### src/rtl/lampfpu_square.sv
// Multi-cycle square unit for LAMP_FLOAT (1s/8e/7f): 8-cycle shift-add multiply, then one
// normalise/round cycle. Fixed 9-cycle latency from accept to the one-cycle valid pulse.
module lampfpu_square (
   input  logic       clk,
   input  logic       rst,
   input  logic       doSquare_i,
   input  logic       signum_op_i,
   input  logic [7:0] extExp_op_i,
   input  logic [7:0] extMant_op_i,
   input  logic       isInf_op_i,
   input  logic       isZero_op_i,
   input  logic       isSNAN_op_i,
   input  logic       isQNAN_op_i,
   output logic       busy_o,
   output logic       valid_o,
   output logic       s_res_o,
   output logic [7:0] e_res_o,
   output logic [6:0] f_res_o,
   output logic       isOverflow_o,
   output logic       isUnderflow_o
);

   typedef enum logic [1:0] {StIdle, StMul, StNorm} state_t;

   state_t      state_q;
   logic [7:0]  exp_q;
   logic [7:0]  mant_q;
   logic        nan_q;
   logic        inf_q;
   logic        zero_q;
   logic        sign_q;
   logic [15:0] acc_q;
   logic [2:0]  cnt_q;

   logic              norm;
   logic [7:0]        kept;
   logic              guard;
   logic              sticky;
   logic              round_up;
   logic [8:0]        m9;
   logic              carry;
   logic [7:0]        mant_rnd;
   logic signed [9:0] e10;
   logic [15:0]       addend;

   assign busy_o = (state_q != StIdle);
   assign addend = mant_q[cnt_q] ? ({8'h00, mant_q} << cnt_q) : 16'h0000;

   always_comb begin
      norm     = acc_q[15];
      kept     = norm ? acc_q[15:8] : acc_q[14:7];
      guard    = norm ? acc_q[7] : acc_q[6];
      sticky   = norm ? (|acc_q[6:0]) : (|acc_q[5:0]);
      round_up = guard & (sticky | kept[0]);
      m9       = {1'b0, kept} + {8'h00, round_up};
      carry    = m9[8];
      mant_rnd = carry ? 8'h80 : m9[7:0];
      e10      = $signed({1'b0, exp_q, 1'b0}) - 10'sd127
                 + $signed({9'b0, norm}) + $signed({9'b0, carry});
   end

   always_ff @(posedge clk or posedge rst) begin
      if (rst) begin
         state_q       <= StIdle;
         exp_q         <= '0;
         mant_q        <= '0;
         nan_q         <= 1'b0;
         inf_q         <= 1'b0;
         zero_q        <= 1'b0;
         sign_q        <= 1'b0;
         acc_q         <= '0;
         cnt_q         <= '0;
         valid_o       <= 1'b0;
         s_res_o       <= 1'b0;
         e_res_o       <= '0;
         f_res_o       <= '0;
         isOverflow_o  <= 1'b0;
         isUnderflow_o <= 1'b0;
      end else begin
         valid_o <= 1'b0;
         unique case (state_q)
            StIdle: begin
               if (doSquare_i) begin
                  state_q <= StMul;
                  sign_q  <= signum_op_i;
                  exp_q   <= extExp_op_i;
                  mant_q  <= extMant_op_i;
                  nan_q   <= isSNAN_op_i | isQNAN_op_i;
                  inf_q   <= isInf_op_i;
                  zero_q  <= isZero_op_i;
                  acc_q   <= '0;
                  cnt_q   <= '0;
               end
            end
            StMul: begin
               acc_q <= acc_q + addend;
               cnt_q <= cnt_q + 3'd1;
               if (cnt_q == 3'd7) state_q <= StNorm;
            end
            StNorm: begin
               state_q       <= StIdle;
               valid_o       <= 1'b1;
               s_res_o       <= 1'b0;
               isOverflow_o  <= 1'b0;
               isUnderflow_o <= 1'b0;
               // Specials override the arithmetic path and never raise range flags.
               if (nan_q) begin
                  e_res_o <= 8'hFF;
                  f_res_o <= 7'h40;
               end else if (inf_q) begin
                  e_res_o <= 8'hFF;
                  f_res_o <= '0;
               end else if (zero_q) begin
                  e_res_o <= '0;
                  f_res_o <= '0;
               end else if (e10 >= 10'sd255) begin
                  e_res_o      <= 8'hFF;
                  f_res_o      <= '0;
                  isOverflow_o <= 1'b1;
               end else if (e10 <= 10'sd0) begin
                  e_res_o       <= '0;
                  f_res_o       <= '0;
                  isUnderflow_o <= 1'b1;
               end else begin
                  e_res_o <= e10[7:0];
                  f_res_o <= mant_rnd[6:0];
               end
            end
            default: state_q <= StIdle;
         endcase
      end
   end

endmodule
### config.mk
export PLATFORM = asap7
export DESIGN_NAME = lampfpu_square
export DESIGN_NICKNAME = d
export VERILOG_FILES = /design/src/rtl/lampfpu_square.sv
export SDC_FILE = /design/constraint.sdc
export NUM_CORES = 1
export LEC_CHECK = 0
export ABC_CLOCK_PERIOD_IN_PS = 900
export BUFFER_PORTS_ARGS = -buffer_cell BUFx2_ASAP7_75t_R
export CAP_MARGIN = 20
export CORE_MARGIN = 1
export CORE_UTILIZATION = 45
export CORNER = WC
export CTS_BUF_LIST = BUFx2_ASAP7_75t_R
export CTS_CLUSTER_DIAMETER = 5
export DETAILED_ROUTE_END_ITERATION = 12
export PLACE_DENSITY_LB_ADDON = 0.1
export SYNTH_ARGS = -nofsm -noshare
export SYNTH_HDL_FRONTEND = slang
export SYNTH_SLANG_ARGS = --single-unit
### constraint.sdc
# times in ps, capacitances in fF
create_clock -name clk -period 900 [get_ports clk]
set_clock_uncertainty 10 [all_clocks]
set_input_delay 45 -clock clk [delete_from_list [all_inputs] [get_ports clk]]
set_output_delay 45 -clock clk [all_outputs]
set_load 5 [all_outputs]
==> results of run 1 <==
-- how the worst min path moves through the flow --
stage | slack [ps] | to
floorplan | 50 | exp_q[1]
global placement | 73 | f_res_o[4]
detailed placement | 73 | f_res_o[4]
CTS | 8 | exp_q[6]
global route | 1 | exp_q[2]
finish | 15 | exp_q[2]
-- routing by layer --
metal | track usage | vias to the layer above | share of wire | wire (um)
M4 | 0.02003 | 33 | 0.053 | 69
M5 | 0.02386 | 0 | 0.028 | 36
M7 | 0 | - | 0 | 0
M3 | 0.1821 | 157 | 0.53 | 689
M1 | - | 1916 | - | -
M2 | 0.1826 | 2753 | 0.39 | 507
M6 | 0 | 0 | 0 | 0
-- layout make-up --
cell class	instances	area, um2
fillers	793	66.44
multi-input cells	354	38.99
flip-flops and latches	58	21.99
repair buffers	88	6.430
tie cells	59	2.581
well taps	88	2.566
inverters	52	2.318
clock buffers	9	0.6561
clock inverters	7	0.4520
-- synth_stat cells, types with 10 or more instances --
cell	count	share of area
OR2x2_ASAP7_75t_R	13	0.017
INVx1_ASAP7_75t_R	51	0.034
OAI22x1_ASAP7_75t_R	12	0.027
AND3x1_ASAP7_75t_R	16	0.021
AO21x1_ASAP7_75t_R	42	0.056
AOI21x1_ASAP7_75t_R	10	0.018
BUFx2_ASAP7_75t_R	28	0.031
OAI21x1_ASAP7_75t_R	20	0.036
OR3x1_ASAP7_75t_R	19	0.025
OA21x2_ASAP7_75t_R	42	0.065
OA211x2_ASAP7_75t_R	14	0.025
DFFASRHQNx1_ASAP7_75t_R	58	0.34
AND2x2_ASAP7_75t_R	25	0.033
XNOR2x2_ASAP7_75t_R	19	0.047
NOR2x1_ASAP7_75t_R	14	0.019
NAND2x1_ASAP7_75t_R	39	0.052
-- logic make-up (layout without fill, tap and decap cells) --
family | Yosys count | after routing | share of synthesized area
other | 2 | 59 | 0.001336
and+or+nand+nor | 143 | 143 | 0.1995
DFF | 58 | 58 | 0.3358
AOI/OAI and AO/OA | 175 | 175 | 0.3091
buffers and inverters | 81 | 156 | 0.06747
xor gates and xnor gates | 28 | 28 | 0.06858
adders and majority gates | 8 | 8 | 0.01826
-- report_power, final --
part           internal [W]  switching (W)  leakage (nW)
Sequential        0.0000893      0.0000301           133
Clock            0.00000981      0.0000230          14.5
Combinational      0.000183       0.000179           597
Total              0.000282       0.000232           745
-- worst max-delay path: stages (launching register included) --
cell and delay (ps):
DFFASRHQNx1_ASAP7_75t_R 136, BUFx3_ASAP7_75t_R 68, NAND2x1_ASAP7_75t_R 32, OA211x2_ASAP7_75t_R 46
AOI211x1_ASAP7_75t_R 18, AOI221x1_ASAP7_75t_R 88, NAND2x1_ASAP7_75t_R 52, OA211x2_ASAP7_75t_R 69
OA211x2_ASAP7_75t_R 54, OR4x1_ASAP7_75t_R 56, AO221x1_ASAP7_75t_R 50, XOR2x2_ASAP7_75t_R 46
OA21x2_ASAP7_75t_R 38, OAI21x1_ASAP7_75t_R 18
-- state kept, by name, summed over array words and instances, names as in the netlist, 2 cells and up --
| register | cells |
|---|---|
| exp_q | 8 |
| state_q | 2 |
| f_res_o | 7 |
| acc_q | 16 |
| cnt_q | 3 |
| e_res_o | 8 |
| mant_q | 8 |
-- stage by stage --
stage          utilization  setup WS [ps]
2_1_floorplan            -          135.4
6_report            0.5335          81.16
3_5_place_dp        0.5078          92.10
4_1_cts             0.5325          80.71
5_1_grt             0.5335          52.81
3_3_place_gp        0.5078          95.23
==> results.txt, run 1 <==
The flow ran to the end, and the final reports show no timing, DRC or antenna violations. Clock-pin slew was measured on the worst setup and hold paths at 52 ps. The number of remaining DRC errors is 0. The final number of setup-violating endpoints is 0.

The average wire per standard cell is 1.822 um. The number of nets in the layout is 648. In this run the critical register-to-register path is launched from cnt_q[1].

The largest vdd supply drop came out at 1.760 mV. The minimum setup slack among reg-to-reg paths is 81 ps. The hold slack came out at 14.50 ps. The first-pass GRT wire length is 2130 um. In the layout the commonest cells are BUFx2_ASAP7_75t_R, DFFASRHQNx1_ASAP7_75t_R, TIEHIx1_ASAP7_75t_R. The CTS tree is built. The number of top-level pins is 44.

The startpoint identified for the worst hold timing path is extExp_op_i[2]. The setup path with the least slack is of type flip-flop to flip-flop. The number of gates resized after CTS was 0.

The most critical setup path has its endpoint at acc_q[14]. The cell depth of the worst min-delay path is 4. The number of max-cap violations came out at 0. The number of warnings reported in the yosys synthesis log came out at 1.

The chip width came out at 14.06 um. For this block, the via count after detailed routing is 4859. The launch point of the critical path is cnt_q[1]. The mean number of vias per cell came out at 6.796. The worst path required time came out at 954 ps. The standard-cell row count came out at 44. The cell area power density is 6776 mW/mm2. The gate count of the mapped netlist came out at 495. The overall die area came out at 197.7 um2. The placed wire-length estimate after detailed placement is 1010 um. The number of global-route vias before repair is 4627. The number of antenna diodes in the final layout is 0. The total of flip-flops plus latches after synthesis came out at 58. The critical path arrival came out at 873 ps. Setup repair after global routing left no endpoint under its margin.

Headroom to the max-slew limit came out at 0.1540. The count of final hold-check violations was 0. The final max-slew violation count came out at 0. The overall power came out at 0.0005148 W. The min-delay analysis places its worst path in the category primary input to flip-flop. The count of buffers added on input and output ports is 41. The post-CTS setup buffer count came out at 0.

The overall routed net length is 1303 um. The cts-stage hold buffer count came out at 33. The clock latency on the worst-skew pair is 98 ps. The share of the clock period used by the worst path came out at 0.9098. For the pin with the worst max-slew slack, the measured transition is 270.7 ps. Leaving out fill and tap cells, the most frequent cell in the layout is BUFx2_ASAP7_75t_R. The number of buffers on the longest clock path came out at 2. For this design the static power due to leakage is 744.5 nW. The length in cells of the worst reg-to-reg path is 13. The cell area after placement is 72.32 um2. The number of standard cells in the layout, taps in and fillers out came out at 715. For this run, the leading register cell type out of synthesis is DFFASRHQNx1_ASAP7_75t_R.

The remaining number of nets flagged by the antenna check after routing is 0. The cell sitting at the root of the clock tree is a BUFx2_ASAP7_75t_R. The floorplan die height is 14.06 um. The total standard cell area after synthesis is 65.48 um2. After routing the design area is 75.98 um2.

The setup TNS is 0 ps. The first detailed-routing pass took 3 iterations. In the global route stage, overall resource usage came out at 0.08437.

The share of post-route cells with drive strength above 1 came out at 0.3844. The number of placed instances, taps included is 664. The fraction of registers with async set or reset after synthesis came out at 1.000.

In this run the critical register-to-register path is captured at acc_q[14]. STA classifies the critical path startpoint as a flip-flop. The pin count of the biggest net entering global routing came out at 38.

The overflow left after global routing is 0. The count of routing violations after the opening detailed-route iteration is 66. The final RePlAce weighted congestion came out at 0.5505. The clock period minus worst slack is 818.8 ps. The peak fanout along the critical path is 17.

The area of the placeable core is 142.4 um2. The number of levels the H-tree was split into came out at 3. Of the synthesized area, sequential elements account for 0.3358. STA classifies the critical path endpoint as a flip-flop.

The synthesized area per cell came out at 0.1323 um2. The distinct cell type count of the synthesized netlist came out at 38. For this run, the top clock speed supported by timing is 1.221 GHz. The total CTS buffers is 9.

The effective utilization at floorplan came out at 0.4598. The area growth from synthesis to layout is 16.03%. The total clock sinks is 58.
(Power assumes the default switching activity.)
==> inputs of run 2 (changes only) <==
Settings changed: CORE_ASPECT_RATIO set to 0.7.
==> run 2 against run 1 <==
  * Design area down 0.69%
  * Critical path depth rose by 2
  * Die area increased by 0.39%
  * Sequential share of layout area grew 0.20 points
  * Maximum frequency shrank 1.5%
  * Final cell count is 2.4% lower
  * Flip-flop and latch count unchanged
  * Via count increased by 1.4%
  * First-iteration DRC count grew 88%
  * Largest cell class unchanged
  * Worst hold slack lost 3.2 ps
  * Clock power increased by 2%
==> results.txt, run 2 (synthesis results as in run 1) <==
Of the cells placed in the final design, the portion with a size suffix greater than 1 is 0.3814. The run finished with clean final reports. In this run the worst setup path begins at cnt_q[1]. The setup TNS came out at 0 ps. Clock tree synthesis inserted a total of 9 buffers. The overall via count from detail_route came out at 4927. The relative slew slack is 0.1493. The peak fanout along the critical path came out at 18. The pin count of the biggest net entering global routing came out at 33. The clock latency on the worst-skew pair came out at 96 ps. The number of buffers on the longest clock path came out at 2.

The average wire per standard cell is 1.913 um. For this design the ratio of total power to cell area is 6863 mW/mm2. After layout, the minimum clock period comes to 831.3 ps. The CTS tree is built. The number of top-level pins is 44. STA classifies the critical path startpoint as a flip-flop. The overall die area came out at 198.5 um2. Data on the critical path is required at its endpoint by 955 ps.

The register bank with the most flops is acc_q. The chip width is 16.42 um. The final layout contains routed wiring with a total length of 1335 um. The routed length on M4 came out at 113 um. The post-CTS setup buffer count is 0. The critical path arrival is 886 ps. The standard-cell row count is 37. The worst setup path is captured at a flip-flop.

The final number of setup-violating endpoints came out at 0. The first-pass GRT wire length came out at 2172 um. The worst-case IR drop observed on VDD is 1.705 mV.

The number of global-route vias before repair is 4503. In this run the critical register-to-register path is launched from cnt_q[1]. The area of the placeable core is 143.5 um2. The mean number of vias per cell is 7.059. The final max-slew violation count is 0. Across the run, the number of max-cap violations was 0. The highest attainable clock frequency is 1.203 GHz. The clock transition time at the flip-flop clock pins of the worst setup and hold paths is 52 ps. The count of final hold-check violations is 0. The detailed router used layers up to and including M5. The remaining number of nets flagged by the antenna check after routing came out at 0. For this design the static power due to leakage is 744.1 nW. Measured along the y axis, the die boundary spans 12.09 um. The area growth from synthesis to layout is 15.23%. The register with the most flip-flops in the layout has 16 of them. The total overflow left after global routing is 0. The number of levels the H-tree was split into is 3.

The share of the clock period used by the worst path came out at 0.9237. Setup repair after global routing left no endpoint under its margin. The total routing resource utilization after global routing came out at 0.08422. The critical path is of the flip-flop to flip-flop type. The transition time at the pin with the least slew margin is 272.2 ps.

For this configuration, the core starts out at a cell density of 0.4563. The number of antenna diodes in the final layout is 0. Before CTS, the worst setup slack after placement is 89.71 ps.

The library cells used most frequently in the layout, excluding fill and tap cells, are BUFx2_ASAP7_75t_R, DFFASRHQNx1_ASAP7_75t_R, TIEHIx1_ASAP7_75t_R. The count of routing violations after the opening detailed-route iteration came out at 124. CTS placed an instance of BUFx2_ASAP7_75t_R at the clock tree root. The quantity of I/O buffers inserted on ports is 41. The wire length on M3 is 595 um.

The number of remaining DRC errors came out at 0. The path class of the tightest hold or removal check is primary input to async pin. The utilization of the core after routing came out at 0.5258. For this design, the sink count on the clock tree is 58. The post-layout worst setup margin is 68.71 ps.

The hold slack came out at 11.28 ps. The wire-length estimate of the detail-placed layout is 1009 um. Leaving out fill and tap cells, the most frequent cell in the layout is BUFx2_ASAP7_75t_R.

The total iterations of the first detailed-routing run came out at 2. The number of nets in the layout is 645. The routed length on M2 came out at 603 um. The final RePlAce weighted congestion came out at 0.5532.
run 2: cell count changes in the layout (fill, tap and decap cells not counted):
cell and delta:
BUFx6f_ASAP7_75t_R +1, INVx5_ASAP7_75t_R +1, INVx2_ASAP7_75t_R -1, BUFx2_ASAP7_75t_R -3, INVx4_ASAP7_75t_R -1
run 2: cell type report:
type                       instances  area (um2)
tap                               74       2.158
timing repair buffer              85       6.284
inverter                          52       2.318
clock inverter                     6      0.4082
tie                               59       2.581
clock buffer                      10      0.7290
multi-input combinational        354       38.99
fill                             829       68.04
sequential                        58       21.99
run 2: layer usage:
metal  global-route usage  vias up
M7                      0        -
M5                0.01506        0
M4                0.02403       43
M3                 0.1517      218
M6                      0        0
M2                 0.2248     2756
M1                      -     1910
run 2: power by group:
part / switching, W / leakage, nW / internal, W
Clock: 0.0000227 / 15.1 / 0.0000106
Sequential: 0.0000303 / 133 / 0.0000893
Combinational: 0.000181 / 596 / 0.000184
run 2: worst max-delay path, cell delays in order (launching register included):
cell and delay, ps:
DFFASRHQNx1_ASAP7_75t_R 135, BUFx6f_ASAP7_75t_R 56, AND2x2_ASAP7_75t_R 37, OA211x2_ASAP7_75t_R 57, AO21x1_ASAP7_75t_R 57, NAND2x1_ASAP7_75t_R 38, INVx1_ASAP7_75t_R 27, FAx1_ASAP7_75t_R 55
MAJx2_ASAP7_75t_R 58, MAJx2_ASAP7_75t_R 43, OR4x1_ASAP7_75t_R 41, AO31x2_ASAP7_75t_R 44, OAI21x1_ASAP7_75t_R 22, XOR2x2_ASAP7_75t_R 56, AO21x1_ASAP7_75t_R 28, OA21x2_ASAP7_75t_R 30
run 2: path summary, 6_finish.rpt:
| path | cells after the start | end | slack [ps] |
|---|---|---|---|
| setup / recovery | 15 | acc_q[13] | 69 |
| hold / removal | 4 | exp_q[5] | 11 |
| setup reg to reg | 15 | acc_q[13] | 69 |
| hold reg to reg | 1 | f_res_o[4] | 71 |
| max in group asynchronous | 5 | f_res_o[2] | 667 |
| min in group clk | 3 | acc_q[10] | 16 |
run 2: stage by stage:
step / instances / cell area, um2 / total power, W
after CTS: 698 / 75.45 / 0.0005183
final: 698 / 75.45 / 0.0005178
after floorplan: 552 / 67.97 / 0.0004487
after detailed placement: 649 / 71.91 / 0.0004829
after global routing: 698 / 75.45 / 0.0005407
after global placement: 649 / 71.91 / 0.0004802
run 2: repair_timing:
action | in CTS | in global routing
endpoints found under the hold margin | 45 | 0
hold buffers | 33 | 0
gates resized for setup | 0 | 0
